==> config.mk <==
export PLATFORM = ihp-sg13g2
export DESIGN_NAME = bus_cycle_controller_flat
export DESIGN_NICKNAME = d
export VERILOG_FILES = /design/src/rtl/bus_cycle_pkg.sv /design/src/rtl/bus_cycle_controller_if.sv /design/src/rtl/region_select_encoder.sv /design/src/rtl/bus_cycle_controller.sv /design/src/flat_wrapper.sv
export SDC_FILE = /design/constraint.sdc
export NUM_CORES = 1
export LEC_CHECK = 0
export BUFFER_PORTS_ARGS = -buffer_cell sg13g2_buf_2
export CORE_ASPECT_RATIO = 0.8
export CORE_MARGIN = 20
export CORE_UTILIZATION = 50
export DETAILED_ROUTE_END_ITERATION = 8
export PLACE_DENSITY_LB_ADDON = 0.25
export RECOVER_POWER = 100
export SLEW_MARGIN = 30
export SYNTH_ARGS = -nofsm -noshare
export SYNTH_HDL_FRONTEND = slang
export SYNTH_HIERARCHICAL = 1
export SYNTH_SLANG_ARGS = --single-unit
==> constraint.sdc <==
create_clock -name clock -period 2.97 [get_ports clock]
set_clock_uncertainty 0.15 [all_clocks]
set_input_delay 0.594 -clock clock [delete_from_list [all_inputs] [get_ports clock]]
set_output_delay 0.594 -clock clock [all_outputs]
set_load 0.01 [all_outputs]
==> src/rtl/bus_cycle_pkg.sv <==
// Shared types and widths for the bus-cycle terminator.
// The state encoding is fixed here so that checkers and debug tools see the same values.
package bus_cycle_pkg;

    localparam int WAIT_WIDTH = 4;
    localparam int TO_WIDTH   = 8;
    localparam int IDX_WIDTH  = 3;

    typedef enum logic [2:0] {
        IDLE      = 3'd0,
        COUNT     = 3'd1,
        ACK       = 3'd2,
        UNCLAIMED = 3'd3,
        BERR      = 3'd4
    } bus_state_e;

endpackage

==> src/rtl/bus_cycle_controller_if.sv <==
// CPU-side bus handshake and wait-count config port of the bus-cycle terminator.
// The master modport is the CPU/decoder side; the slave modport is the controller.
interface bus_cycle_controller_if
    import bus_cycle_pkg::*;
#(
    parameter int NUM_REGIONS = 4
);

    logic                   cycle_active;
    logic [NUM_REGIONS-1:0] cs;
    logic                   cfg_write;
    logic [IDX_WIDTH-1:0]   cfg_region;
    logic [WAIT_WIDTH-1:0]  cfg_wait;
    logic                   waitstate;
    logic                   bus_error;
    logic                   cycle_done;
    logic                   multi_cs_error;

    modport master (
        output cycle_active, cs, cfg_write, cfg_region, cfg_wait,
        input  waitstate, bus_error, cycle_done, multi_cs_error
    );

    modport slave (
        input  cycle_active, cs, cfg_write, cfg_region, cfg_wait,
        output waitstate, bus_error, cycle_done, multi_cs_error
    );

endinterface

==> src/rtl/region_select_encoder.sv <==
// Combinational chip-select priority encoder: lowest set cs bit wins.
// Also flags whether any or more than one region is selected.
module region_select_encoder
    import bus_cycle_pkg::*;
#(
    parameter int NUM_REGIONS = 4
) (
    input  logic [NUM_REGIONS-1:0] cs,
    output logic [IDX_WIDTH-1:0]   region,
    output logic                   any_hit,
    output logic                   multi_hit
);

    // Scan from the top down so the lowest set bit is the last one written.
    always_comb begin
        region = {IDX_WIDTH{1'b0}};
        for (int i = NUM_REGIONS - 1; i >= 0; i--) begin
            region = cs[i] ? IDX_WIDTH'(i) : region;
        end
    end

    // Clearing the lowest set bit leaves something only when two or more were set.
    always_comb begin
        any_hit   = |cs;
        multi_hit = (cs & (cs - {{(NUM_REGIONS-1){1'b0}}, 1'b1})) != {NUM_REGIONS{1'b0}};
    end

endmodule

==> src/rtl/bus_cycle_controller.sv <==
// Shared bus-cycle sequencer: applies a programmable per-region wait count to each
// claimed cycle and ends unclaimed cycles with a bus error after a timeout.
module bus_cycle_controller
    import bus_cycle_pkg::*;
#(
    parameter int                    NUM_REGIONS  = 4,
    parameter logic [WAIT_WIDTH-1:0] DEFAULT_WAIT = 4'h1,
    parameter logic [TO_WIDTH-1:0]   TIMEOUT      = 8'd255
) (
    input  logic                 clock,
    input  logic                 reset,
    bus_cycle_controller_if.slave bus
);

    bus_state_e            state_r;
    bus_state_e            state_s;
    logic [IDX_WIDTH-1:0]  region_r;
    logic [WAIT_WIDTH-1:0] target_r;
    logic [WAIT_WIDTH-1:0] wait_cnt_r;
    logic [TO_WIDTH-1:0]   to_cnt_r;
    logic [WAIT_WIDTH-1:0] wait_r [NUM_REGIONS];
    logic                  waitstate_r;
    logic                  bus_error_r;
    logic                  cycle_done_r;
    logic                  multi_cs_error_r;

    logic [IDX_WIDTH-1:0]  region_s;
    logic                  any_hit_s;
    logic                  multi_hit_s;
    logic [WAIT_WIDTH-1:0] sel_wait_s;
    logic                  cs_region_s;
    logic                  start_s;
    logic                  to_clr_s;
    logic                  cnt_inc_s;
    logic                  to_inc_s;
    logic                  done_s;

    region_select_encoder #(
        .NUM_REGIONS (NUM_REGIONS)
    ) u_encoder (
        .cs        (bus.cs),
        .region    (region_s),
        .any_hit   (any_hit_s),
        .multi_hit (multi_hit_s)
    );

    // Wait count of the newly decoded region and live cs bit of the latched region.
    always_comb begin
        sel_wait_s  = {WAIT_WIDTH{1'b0}};
        cs_region_s = 1'b0;
        for (int i = 0; i < NUM_REGIONS; i++) begin
            sel_wait_s  = (region_s == IDX_WIDTH'(i)) ? wait_r[i] : sel_wait_s;
            cs_region_s = (region_r == IDX_WIDTH'(i)) ? bus.cs[i] : cs_region_s;
        end
    end

    // Next-state and datapath control.
    always_comb begin
        state_s   = state_r;
        start_s   = 1'b0;
        to_clr_s  = 1'b0;
        cnt_inc_s = 1'b0;
        to_inc_s  = 1'b0;
        done_s    = 1'b0;
        case (state_r)
            IDLE: begin
                if (bus.cycle_active && any_hit_s) begin
                    start_s = 1'b1;
                    state_s = COUNT;
                end else if (bus.cycle_active) begin
                    to_clr_s = 1'b1;
                    state_s  = UNCLAIMED;
                end else begin
                    state_s = IDLE;
                end
            end
            COUNT: begin
                if (!bus.cycle_active || !cs_region_s) begin
                    state_s = IDLE;
                end else if (wait_cnt_r == target_r) begin
                    state_s = ACK;
                end else begin
                    cnt_inc_s = 1'b1;
                end
            end
            ACK, BERR: begin
                if (!bus.cycle_active) begin
                    state_s = IDLE;
                    done_s  = 1'b1;
                end else begin
                    state_s = state_r;
                end
            end
            UNCLAIMED: begin
                // Late decode takes priority over the timeout on the same edge.
                if (!bus.cycle_active) begin
                    state_s = IDLE;
                end else if (any_hit_s) begin
                    start_s = 1'b1;
                    state_s = COUNT;
                end else if (to_cnt_r == (TIMEOUT - 8'd1)) begin
                    state_s = BERR;
                end else begin
                    to_inc_s = 1'b1;
                end
            end
            default: begin
                state_s = IDLE;
            end
        endcase
    end

    // State, counters and registered outputs; outputs follow the state being entered.
    always_ff @(posedge clock) begin
        if (reset) begin
            state_r          <= IDLE;
            region_r         <= {IDX_WIDTH{1'b0}};
            target_r         <= {WAIT_WIDTH{1'b0}};
            wait_cnt_r       <= {WAIT_WIDTH{1'b0}};
            to_cnt_r         <= {TO_WIDTH{1'b0}};
            waitstate_r      <= 1'b1;
            bus_error_r      <= 1'b0;
            cycle_done_r     <= 1'b0;
            multi_cs_error_r <= 1'b0;
        end else begin
            state_r      <= state_s;
            waitstate_r  <= (state_s != ACK);
            bus_error_r  <= (state_s == BERR);
            cycle_done_r <= done_s;
            if (start_s) begin
                region_r   <= region_s;
                target_r   <= sel_wait_s;
                wait_cnt_r <= {WAIT_WIDTH{1'b0}};
                if (multi_hit_s) begin
                    multi_cs_error_r <= 1'b1;
                end
            end else if (cnt_inc_s) begin
                wait_cnt_r <= wait_cnt_r + 4'd1;
            end
            if (to_clr_s) begin
                to_cnt_r <= {TO_WIDTH{1'b0}};
            end else if (to_inc_s) begin
                to_cnt_r <= to_cnt_r + 8'd1;
            end
        end
    end

    // Per-region wait registers; an out-of-range index matches no entry.
    always_ff @(posedge clock) begin
        if (reset) begin
            for (int i = 0; i < NUM_REGIONS; i++) begin
                wait_r[i] <= DEFAULT_WAIT;
            end
        end else if (bus.cfg_write) begin
            for (int i = 0; i < NUM_REGIONS; i++) begin
                if (bus.cfg_region == IDX_WIDTH'(i)) begin
                    wait_r[i] <= bus.cfg_wait;
                end
            end
        end
    end

    assign bus.waitstate      = waitstate_r;
    assign bus.bus_error      = bus_error_r;
    assign bus.cycle_done     = cycle_done_r;
    assign bus.multi_cs_error = multi_cs_error_r;

endmodule

==> src/flat_wrapper.sv <==
// flat-port wrapper written by rule: the top's interface ports become plain ports
module bus_cycle_controller_flat import bus_cycle_pkg::*;
#(
    parameter int                    NUM_REGIONS  = 4,
    parameter logic [WAIT_WIDTH-1:0] DEFAULT_WAIT = 4'h1,
    parameter logic [TO_WIDTH-1:0]   TIMEOUT      = 8'd255
)
  (clock, reset, bus_cycle_active, bus_cs, bus_cfg_write, bus_cfg_region, bus_cfg_wait, bus_waitstate, bus_bus_error, bus_cycle_done, bus_multi_cs_error);
  bus_cycle_controller_if #(.NUM_REGIONS(NUM_REGIONS)) bus_i ();
  input  logic clock;
  input  logic reset;
  input wire logic [$bits(bus_i.cycle_active)-1:0] bus_cycle_active;
  input wire logic [$bits(bus_i.cs)-1:0] bus_cs;
  input wire logic [$bits(bus_i.cfg_write)-1:0] bus_cfg_write;
  input wire logic [$bits(bus_i.cfg_region)-1:0] bus_cfg_region;
  input wire logic [$bits(bus_i.cfg_wait)-1:0] bus_cfg_wait;
  output wire logic [$bits(bus_i.waitstate)-1:0] bus_waitstate;
  output wire logic [$bits(bus_i.bus_error)-1:0] bus_bus_error;
  output wire logic [$bits(bus_i.cycle_done)-1:0] bus_cycle_done;
  output wire logic [$bits(bus_i.multi_cs_error)-1:0] bus_multi_cs_error;
  assign bus_i.cycle_active = bus_cycle_active;
  assign bus_i.cs = bus_cs;
  assign bus_i.cfg_write = bus_cfg_write;
  assign bus_i.cfg_region = bus_cfg_region;
  assign bus_i.cfg_wait = bus_cfg_wait;
  assign bus_waitstate = bus_i.waitstate;
  assign bus_bus_error = bus_i.bus_error;
  assign bus_cycle_done = bus_i.cycle_done;
  assign bus_multi_cs_error = bus_i.multi_cs_error;
  bus_cycle_controller #(.NUM_REGIONS(NUM_REGIONS), .DEFAULT_WAIT(DEFAULT_WAIT), .TIMEOUT(TIMEOUT)) u_core (.clock(clock), .reset(reset), .bus(bus_i));
endmodule
# Word level (Yosys, flattened, before mapping)
# Memories as Yosys holds them, arrays and structs flattened.
# Index checks and enable logic that the tools add are counted.
# classes
bitwise	6
n_eq_ne	17
n_mux	58
addsub	3
reduce_logical	15
# ops
op	count
1-bit two-way mux	36
4-bit two-way mux	8
3-bit two-way mux	10
3-bit by 2-bit == test with 1-bit output (second input constant)	8
3-bit by 1-bit == test with 1-bit output (second input constant)	4
3-bit logical NOT	4
3-bit one-hot mux with 4 select lines	1
8-bit by 1-bit adder with 8-bit output (second input constant)	1
8-bit == test (second input constant)	1
2-bit OR reduction	4
3-bit == test (second input constant)	2
4-bit by 1-bit adder with 4-bit output (second input constant)	1
4-bit bitwise AND	1
4-bit == test	1
2-bit two-way mux	2
1-bit OR	4
4-bit nonzero test	1
4-bit OR reduction	1
4-bit by 1-bit subtractor with 4-bit output (second input constant)	1
3-bit by 2-bit != test with 1-bit output (second input constant)	1
1-bit logical NOT	2
1-bit one-hot mux with 2 select lines	1
2-bit AND reduction	1
1-bit logical AND	1
2 further kinds	2
# word_totals
memories	1
ff_bits	26
ramBits	16
word_cells	109
inputBits	15
output_inout_bits	4
# mem_list
memory	depth	width	rd	rd_clocked_by_memory_dff	wr	line	text
u_core.wait_r	4	4	4	0	4	bus_cycle_controller.sv:21	logic [WAIT_WIDTH-1:0] wait_r [NUM_REGIONS];

# Logic depth before layout (Yosys ltp)
# Gate-level depths: netlist (run 1).
# logic_depth
ltp_word	10
ltp_mapped	7
ltp_nobuf	6

# Modules after synthesis
# The synthesis (run 1) kept the hierarchy.
# modules_own_cells
module	seq_area_each_um2	n_inst	cells_each	area_each_um2
bus_cycle_controller	2008.5	1	199	3833.7
region_select_encoder	0.0	1	13	112.5

# Worst setup path after synthesis (run 1)
# No wires, ideal clock.
# synth_path
path_kind	in2reg
startpoint	input bus_cs[3]
endpoint	register u_core.to_cnt_r[6]
arrival_ns	1.382
stages	6
path_slack_ns	1.317
n_path_buf	0
setup_ns	0.120
required_time_ns	2.700
path_cell_list	nor2_2 nand2_1 nor4_2 nand4_1 xor2_1 nor2_2
# synth_via
elab_chain_len	5
word_cells_on_any_way	8
classes_between	mux (5); reduce/logical (3)
# synth_rtl
item	line	text
start: declaration	flat_wrapper.sv:13	input wire logic [$bits(bus_i.cs)-1:0] bus_cs;
4-bit OR reduction *	region_select_encoder.sv:24	any_hit = |cs;
named net u_core.any_hit_s	bus_cycle_controller.sv:28	logic any_hit_s;
1-bit logical AND	bus_cycle_controller.sv:67	if (bus.cycle_active && any_hit_s) begin
1-bit two-way mux	bus_cycle_controller.sv:67	
1-bit two-way mux	bus_cycle_controller.sv:65	case (state_r)
2-bit OR reduction (no line)	-	
end signal: assignment	bus_cycle_controller.sv:120	to_cnt_r <= {TO_WIDTH{1'b0}};
end signal: assignment	bus_cycle_controller.sv:141	to_cnt_r <= {TO_WIDTH{1'b0}};
end signal: assignment	bus_cycle_controller.sv:143	to_cnt_r <= to_cnt_r + 8'd1;
end: declaration	bus_cycle_controller.sv:20	logic [TO_WIDTH-1:0] to_cnt_r;
# The timed path passes the listed nets; every way through them passes the cells marked *.
# A chain may end at the register's enable or synchronous reset.

# Worst setup path in the final report (run 1)
# layout_path
startpoint	input bus_cs[0]
endpoint	register u_core.to_cnt_r[6]
# Same word-level chain as after synthesis.

==> results of run 1 <==
final timing paths:
kind / start / to / cells after the start
max reg2reg: u_core/state_r[1] / u_core/target_r[0] / 7
max: bus_cs[0] / u_core/to_cnt_r[6] / 7
min: u_core/bus.multi_cs_error / u_core/bus.multi_cs_error / 2
min reg2reg: u_core/bus.multi_cs_error / u_core/bus.multi_cs_error / 2
area by class of cell:
class	count	area, sq um	share of cell area, %
Sequential cell	41	2010	44.7
Multi-Input combinational cell	149	1750	39.0
Tie cell	42	305	6.78
Inverter	10	54.4	1.21
Timing Repair Buffer	25	203	4.52
Clock buffer	9	131	2.91
Clock inverter	7	38.1	0.848
report_power, final:
| group | switching, mW | internal, mW |
|---|---|---|
| registers | 0.00386 | 0.749 |
| logic | 0.0359 | 0.0309 |
| clock network | 0.124 | 0.118 |
| total | 0.164 | 0.899 |
cells in the final DEF, fill, tap and decap left out, types with 8 or more instances in the layout:
cell      count
a21oi_1       9
buf_1        13
buf_2        12
buf_4         9
dfrbpq_1     41
inv_1        17
mux2_1       18
nand2_1      10
nand3_1      10
nor2_1       20
nor2b_1      21
tiehi        41
xnor2_1       9
xor2_1        8
sequential cells by signal (all words and copies together) (netlist names):
register                   count
u_core/to_cnt_r                8
u_core/state_r                 3
u_core/region_r                3
u_core/bus.multi_cs_error      1
u_core/target_r                4
u_core/bus.waitstate           1
u_core/wait_r                 16
u_core/wait_cnt_r              4
u_core/bus.cycle_done          1
cells by family (layout without fill, tap and decap cells):
family	count (synthesis)	after routing	share of synthesized area [%]
other	2	42	0.368
and+or+nand+nor	92	92	21.3
xor gates and xnor gates	17	17	6.25
DFF	41	41	50.9
AOI/OAI and AO/OA	17	17	4.36
buffers and inverters	20	51	3.68
muxes	23	23	13.1
routing by layer:
layer	part of all wire, %	track usage [%]
Metal2	53	11.0
Metal5	0	0
Metal3	47	8.22
Metal4	0.37	0
worst max-delay path: cells and delay by family:
family | cells | cell delay (ns)
xor+xnor | 1 | 0.14
simple gates | 5 | 1.00
buf+inv | 1 | 0.09
==> results.sh, run 1 <==
export IMPL_status="finished clean"
export IMPL_hold_path_class="flip-flop to flip-flop"
export IMPL_drive_gt1_share_pct=8.83
export IMPL_ys_seq_area_share_pct=50.9
export IMPL_antenna_found_initial=0
export IMPL_finalCritPeriodShare_pct=62.3
export IMPL_cts_sinks=41
export IMPL_initial_core_util_pct=52.8
export IMPL_finalWirelength_microns=5390
export IMPL_layout_area_overhead_vs_synth_pct=13.9
export IMPL_worst_slack_ns=1.12
export IMPL_gp_congestion=0.491
export IMPL_irDropWorstVdd_v=0.00182
export IMPL_core_sq_um=7480
export IMPL_worst_setup_path_type="input pin to flip-flop"
export IMPL_dr_wl_metal3_microns=2530
export IMPL_holdWs_ns=0.146
export IMPL_synthFlopType="dfrbpq_1"
export IMPL_post_dp_hpwl_microns=4180
export IMPL_max_freq_mhz=541
export IMPL_synth_top_cell_area_share_pct=50.9
export IMPL_yosys_top_cells_count="41 x dfrbpq_1, 20 x nor2b_1, 19 x nor2_1"
export IMPL_ys_ff_latch=41
export IMPL_htreeDepth=3
export IMPL_p_leak_nw=202
export IMPL_cts_resized=0
export IMPL_synth_most_common_cell="dfrbpq_1"
export IMPL_synth_cells=212
export IMPL_yosys_warnings=5
export IMPL_hold_viol=0
export IMPL_rsz0062_at_grt="no"
export IMPL_die_x_microns=139
export IMPL_postCtsSetupBuffers=0
export IMPL_nFillCells=403
export IMPL_grt_max_degree=9
export IMPL_gr_total_overflow=0
export IMPL_finalNetCount=293
export IMPL_crit_slowest_cell="nor4_1"
export IMPL_rows=20
export IMPL_yosys_area_top_type="dfrbpq_1"
export IMPL_hold_buffers=0
export IMPL_p_per_area_nw_per_um2=236
export IMPL_r2r_slack_ns=1.36
export IMPL_synth_area_sq_um=3950
export IMPL_grt_usage_pct=4.72
export IMPL_dr_pass1_iters=4
export IMPL_dp_cells=267
export IMPL_wl_per_cell_microns=19.1
export IMPL_io_pins=19
export IMPL_cp_cell_sequence="buf_1 > nor2_1 > nand2_1 > nor4_1 > nand4_1 > xor2_1 > nor2_2"
export IMPL_p_total_mw=1.06
export IMPL_diodes=0
export IMPL_worstMarginPinSlew_ns=0.435
export IMPL_pre_cts_slack_ns=1.07
export IMPL_io_buffers=18
export IMPL_setup_viol=0
export IMPL_first_iter_violations=44
export IMPL_cp_arrival_ns=1.81
export IMPL_fp_dieArea_sq_um=16600
export IMPL_numCtsBuffers=9
export IMPL_drc=0
export IMPL_maxSlewViolCount=0
export IMPL_slowest_delay_ns=0.41
export IMPL_period_minus_slack_ns=1.85
export IMPL_final_area_sq_um=4490
export IMPL_dr_wl_metal4_microns=20
export IMPL_vias_per_cell=5.27
export IMPL_wl_metal2_microns=2840
export IMPL_ant_nets=0
export IMPL_cts_tree="done"
export IMPL_crit_fanout=7
export IMPL_drv_fanout=0
export IMPL_slew_headroom_pct=82.7
export IMPL_taps=0
export IMPL_instances_no_fill=283
export IMPL_grt_pass1_wl_microns=8730
export IMPL_die_h_microns=119
export IMPL_fin_util_pct=60.1
export IMPL_clockBufferDepth=2
export IMPL_fin_tns_setup_ns=0
export IMPL_ctsRootBufferMaster="buf_4"
export IMPL_dr_total_vias=1491
export IMPL_required_ns=2.93
export IMPL_avgSynthCellArea_sq_um=18.6
export IMPL_end_kind="flip-flop"
export IMPL_clock_latency_ns=0.22
export IMPL_clk_pin_slew_ns=0.04
export IMPL_yosys_top_cells_area="dfrbpq_1 51%, mux2_1 8.3%, mux4_1 4.8%"
export IMPL_yosysUniqueCellTypes=34
export IMPL_grt_pass1_vias=1573
export IMPL_startpoint_type="input pin"
export IMPL_drv_cap=0
export IMPL_postPlaceCellArea_sq_um=4360
Power figures use the tool's default switching activity.
==> inputs of run 2 (changes only) <==
==> constraint.sdc (replaced) <==
create_clock -name clock -period 1.6 [get_ports clock]
set_clock_uncertainty 0.15 [all_clocks]
set_input_delay 0.32 -clock clock [delete_from_list [all_inputs] [get_ports clock]]
set_output_delay 0.32 -clock clock [all_outputs]
set_load 0.01 [all_outputs]
==> run 2 against run 1 <==
Via count up 2.9%; combinational power up 92%; clock power grew 90%; sequential power is 86% higher; sequential share of layout area decreased by 0.71 points; largest cell class unchanged; highest routed layer unchanged.
==> results.sh, run 2 (synthesis gave the netlist of run 1 again) <==
export IMPL_status="finished clean"
export IMPL_antenna_found_initial=0
export IMPL_setup_viol=0
export IMPL_worst_slack_ns=0.203
export IMPL_initial_core_util_pct=52.8
export IMPL_finalWirelength_microns=5930
export IMPL_crit_fanout=5
export IMPL_swShare_pct=16.0
export IMPL_drv_cap=0
export IMPL_p_comb_share_pct=6.4
export IMPL_cp_arrival_ns=1.35
export IMPL_worst_setup_path_type="input pin to flip-flop"
export IMPL_cts_tree="done"
export IMPL_gr_total_overflow=0
export IMPL_io_buffers=18
export IMPL_ant_nets=0
export IMPL_max_freq_mhz=716
export IMPL_numCtsBuffers=9
export IMPL_finalNetCount=300
export IMPL_post_dp_hpwl_microns=4510
export IMPL_grt_pass1_wl_microns=10000
export IMPL_core_sq_um=7480
export IMPL_htreeDepth=3
export IMPL_fin_tns_setup_ns=0
export IMPL_cts_sinks=41
export IMPL_grt_pass1_vias=1727
export IMPL_p_seq_share_pct=70.4
export IMPL_p_per_area_nw_per_um2=435
export IMPL_nFillCells=408
export IMPL_layout_common_cells="41 x dfrbpq_1, 41 x tiehi, 21 x nor2b_1"
export IMPL_finalCritPeriodShare_pct=87.3
export IMPL_cp_cell_sequence="buf_2 > nor2_1 > nand2_1 > nor4_2 > nand2_1 > xnor2_1 > nor2b_1"
export IMPL_die_h_microns=119
export IMPL_cp_top_family="simple AND/OR/NAND/NOR gates"
export IMPL_slowest_delay_ns=0.30
export IMPL_first_iter_violations=56
export IMPL_critPathMostFrequentCell="nand2_1"
export IMPL_rows=20
export IMPL_p_sw_mw=0.318
export IMPL_period_minus_slack_ns=1.40
export IMPL_startpoint_type="input pin"
export IMPL_pre_cts_slack_ns=0.0451
export IMPL_crit_slowest_cell="nor4_2"
export IMPL_grt_usage_pct=5.41
export IMPL_clock_latency_ns=0.23
export IMPL_layout_area_overhead_vs_synth_pct=15.7
export IMPL_taps=0
export IMPL_critical_path_buf_inv_count=1
export IMPL_maxSlewViolCount=0
export IMPL_end_kind="flip-flop"
export IMPL_clockBufferDepth=2
export IMPL_slew_headroom_pct=88.3
export IMPL_hold_buffers=0
export IMPL_dr_total_vias=1534
export IMPL_gp_congestion=0.492
export IMPL_hold_viol=0
export IMPL_largest_register="u_core/wait_r"
export IMPL_rsz0062_at_grt="no"
export IMPL_drv_fanout=0
export IMPL_worstMarginPinSlew_ns=0.293
export IMPL_clk_pin_slew_ns=0.04
export IMPL_clock_power_share_pct=23.2
export IMPL_vias_per_cell=5.29
export IMPL_cts_resized=0
export IMPL_hold_path_class="input pin to flip-flop"
export IMPL_wl_per_cell_microns=20.5
export IMPL_die_x_microns=139
export IMPL_ctsRootBufferMaster="buf_4"
export IMPL_irDropWorstVdd_v=0.00200
export IMPL_dr_pass1_iters=4
export IMPL_dp_cells=274
export IMPL_drive_gt1_share_pct=10.3
export IMPL_diodes=0
export IMPL_postCtsSetupBuffers=0
export IMPL_fp_dieArea_sq_um=16600
export IMPL_reg_largest_list="u_core/wait_r: 16 flops, u_core/to_cnt_r: 8 flops"
export IMPL_drc=0
export IMPL_instances_no_fill=290
export IMPL_required_ns=1.55
export IMPL_cellInternalPower_mw=1.67
export IMPL_io_pins=19
export IMPL_p_total_mw=1.99
export IMPL_p_leak_nw=195
export IMPL_grt_max_degree=9
export IMPL_largest_register_ffs=16
[run 2: cell count changes in the layout (fill, tap and decap cells not counted)]
cell and change:
buf_1 +4, a21oi_2 +1, buf_2 +3, a21oi_1 -1, nor4_2 +1, nor4_1 -1
[run 2: stage by stage]
step / instance area [sq um] / hold slack (ns) / util [%]
2_1_floorplan: 4240 / 0.137 / -
3_3_place_gp: 4410 / 0.139 / 59.1
3_5_place_dp: 4410 / 0.136 / 59.1
4_1_cts: 4580 / 0.0914 / 61.3
5_1_grt: 4570 / 0.0996 / 61.1
6_report: 4570 / 0.103 / 61.1
[run 2: path summary, 6_finish.rpt]
kind                                           startpoint                        end  slack, ns  depth (start not counted)
worst min register to register  u_core/bus.multi_cs_error  u_core/bus.multi_cs_error       0.14                          2
worst max register to register          u_core/state_r[2]         u_core/to_cnt_r[7]       0.28                          5
worst min-delay path                     bus_cycle_active      u_core/bus.cycle_done       0.10                          2
worst max-delay path                            bus_cs[0]         u_core/to_cnt_r[7]       0.20                          7
[run 2: layout make-up]
class                      instances  area, sq um  area share, %
tie                               42          305           6.67
clock inverter                     7         38.1          0.834
sequential                        41         2010           44.0
multi-input combinational        149         1770           38.8
clock buffer                       9          131           2.86
inverter                          10         54.4           1.19
timing repair buffer              32          259           5.68
[run 2: power by group through the flow]
stage / clock [mW] / sequential [mW] / combinational, mW
6_report: 0.461 / 1.40 / 0.128
5_1_grt: 0.512 / 1.40 / 0.143
4_1_cts: 0.475 / 1.40 / 0.128
3_5_place_dp: 0 / 1.42 / 0.128
3_3_place_gp: 0 / 1.42 / 0.125
2_1_floorplan: 0 / 1.41 / 0.0945
[run 2: metal layers]
metal	vias to the layer above	global-route usage, %	wire, microns
Metal1	870	-	-
Metal2	658	13.9	3290
Metal3	6	8.52	2590
Metal4	0	0	44
Metal5	-	0	0
==> inputs of run 3 (changes only) <==
--- a/config.mk
+++ b/config.mk
@@ -11,7 +11,6 @@
 export CORE_UTILIZATION = 50
 export DETAILED_ROUTE_END_ITERATION = 8
 export PLACE_DENSITY_LB_ADDON = 0.25
-export RECOVER_POWER = 100
 export SLEW_MARGIN = 30
 export SYNTH_ARGS = -nofsm -noshare
 export SYNTH_HDL_FRONTEND = slang
==> run 3 against run 2 <==
Wire length is essentially flat; critical path depth did not move; core utilization is 0.22 points higher; clock-buffer cell count unchanged; cell count is the same; via count up 0.85%; final area is 0.36% higher; first-iteration DRC count is 1.8% lower; combinational power about the same; critical path type unchanged; critical endpoint unchanged.
==> results.sh, run 3 (synthesis gave the netlist of run 1 again) <==
export IMPL_clock_latency_ns=0.23
export IMPL_gp_congestion=0.492
export IMPL_die_x_microns=139
export IMPL_period_minus_slack_ns=1.34
export IMPL_slew_headroom_pct=88.6
export IMPL_taps=0
export IMPL_hold_viol=0
export IMPL_fin_tns_setup_ns=0
export IMPL_htreeDepth=3
export IMPL_irDropWorstVdd_v=0.00259
export IMPL_holdWs_ns=0.103
export IMPL_largest_register_ffs=16
export IMPL_core_sq_um=7480
export IMPL_finalNetCount=300
export IMPL_ctsRootBufferMaster="buf_4"
export IMPL_dr_total_vias=1547
export IMPL_drive_gt1_share_pct=12.8
export IMPL_hold_depth=2
export IMPL_status="finished clean"
export IMPL_required_ns=1.55
export IMPL_p_per_area_nw_per_um2=434
export IMPL_reg_largest_list="u_core/wait_r: 16 flops, u_core/to_cnt_r: 8 flops"
export IMPL_cp_arrival_ns=1.29
export IMPL_dp_cells=274
export IMPL_hold_path_class="input pin to flip-flop"
export IMPL_numCtsBuffers=9
export IMPL_fp_dieArea_sq_um=16600
export IMPL_rsz0062_at_grt="no"
export IMPL_vias_per_cell=5.33
export IMPL_io_pins=19
export IMPL_setup_viol=0
export IMPL_dr_pass1_iters=4
export IMPL_clockBufferDepth=2
export IMPL_max_freq_mhz=746
export IMPL_largest_register="u_core/wait_r"
export IMPL_drc=0
export IMPL_diodes=0
export IMPL_die_h_microns=119
export IMPL_ant_nets=0
export IMPL_drv_fanout=0
export IMPL_layout_area_overhead_vs_synth_pct=16.1
export IMPL_grt_usage_pct=5.41
export IMPL_rows=20
export IMPL_startpoint_type="input pin"
export IMPL_cts_sinks=41
export IMPL_crit_fanout=5
export IMPL_grt_max_degree=9
export IMPL_p_leak_nw=194
export IMPL_maxSlewViolCount=0
export IMPL_ff2ff_path_depth=5
export IMPL_gr_total_overflow=0
export IMPL_critPathLaunch="bus_cs[0]"
export IMPL_worstMarginPinSlew_ns=0.286
export IMPL_grt_pass1_vias=1727
export IMPL_r2r_start="u_core/state_r[2]"
export IMPL_first_iter_violations=55
export IMPL_cts_resized=0
export IMPL_end_kind="flip-flop"
export IMPL_layout_common_cells="41 x dfrbpq_1, 41 x tiehi, 20 x buf_2, 20 x nor2b_1, 19 x nor2_1"
export IMPL_io_buffers=18
export IMPL_finalWirelength_microns=5930
export IMPL_instances_no_fill=290
export IMPL_hp_start="bus_cycle_active"
export IMPL_r2r_slack_ns=0.28
export IMPL_drv_cap=0
export IMPL_reg2reg_to="u_core/to_cnt_r[7]"
export IMPL_min_to="u_core/bus.cycle_done"
export IMPL_clk_pin_slew_ns=0.04
export IMPL_wl_per_cell_microns=20.4
export IMPL_grt_pass1_wl_microns=10000
export IMPL_post_dp_hpwl_microns=4510
export IMPL_finalCritPeriodShare_pct=83.8
export IMPL_initial_core_util_pct=52.8
export IMPL_worst_setup_path_type="input pin to flip-flop"
export IMPL_postCtsSetupBuffers=0
export IMPL_antenna_found_initial=0
export IMPL_hold_buffers=0
export IMPL_cts_tree="done"
-- run 3: cell types whose count changed in the layout (fill, tap and decap cells not counted) --
cell     previous run  this run
nor2_2              2         3
nor2_1             20        19
buf_1              17        12
buf_2              15        20
nor2b_1            21        20
nor2b_2             0         1
-- run 3: cell type report --
class / count / area [sq um]
clock buffer: 9 / 131
multi-input combinational: 149 / 1780
timing repair buffer: 32 / 269
fill: 407 / 2890
inverter: 10 / 54.4
sequential: 41 / 2010
clock inverter: 7 / 38.1
tie: 42 / 305
-- run 3: worst max path at each step --
stage	end	slack (ns)	depth (start not counted)
6_report	u_core/to_cnt_r[7]	0.26	7
5_1_grt	u_core/to_cnt_r[7]	0.17	5
4_1_cts	u_core/to_cnt_r[7]	0.28	7
3_5_place_dp	u_core/to_cnt_r[6]	0.05	7
3_3_place_gp	u_core/to_cnt_r[6]	0.09	7
2_1_floorplan	u_core/to_cnt_r[6]	0.22	6
-- run 3: report_power, final --
group	switching (mW)	internal [mW]	total [mW]
combinational	0.0684	0.0614	0.130
clock	0.242	0.220	0.462
sequential	0.00878	1.39	1.40
-- run 3: stage by stage --
stage          area (sq um)  power, mW  worst slack (ns)  util [%]
2_1_floorplan          4240       1.51             0.221         -
3_3_place_gp           4410       1.54            0.0922      59.1
3_5_place_dp           4410       1.55            0.0451      59.1
4_1_cts                4580       2.00             0.284      61.3
5_1_grt                4580       2.06             0.165      61.3
6_report               4580       1.99             0.260      61.3
-- run 3: routing by layer --
metal / vias to the layer above / wire length, microns / global-route usage [%]
Metal1: 870 / - / -
Metal2: 665 / 3290 / 13.9
Metal3: 12 / 2580 / 8.52
Metal4: 0 / 58 / 0
Metal5: - / 0 / 0
-- run 3: worst max-delay path: stages --
cell and delay (ns):
buf_2 0.08, nor2_2 0.08, nand2_1 0.15, nor4_2 0.30
nand2_1 0.14, xnor2_1 0.10, nor2b_1 0.11
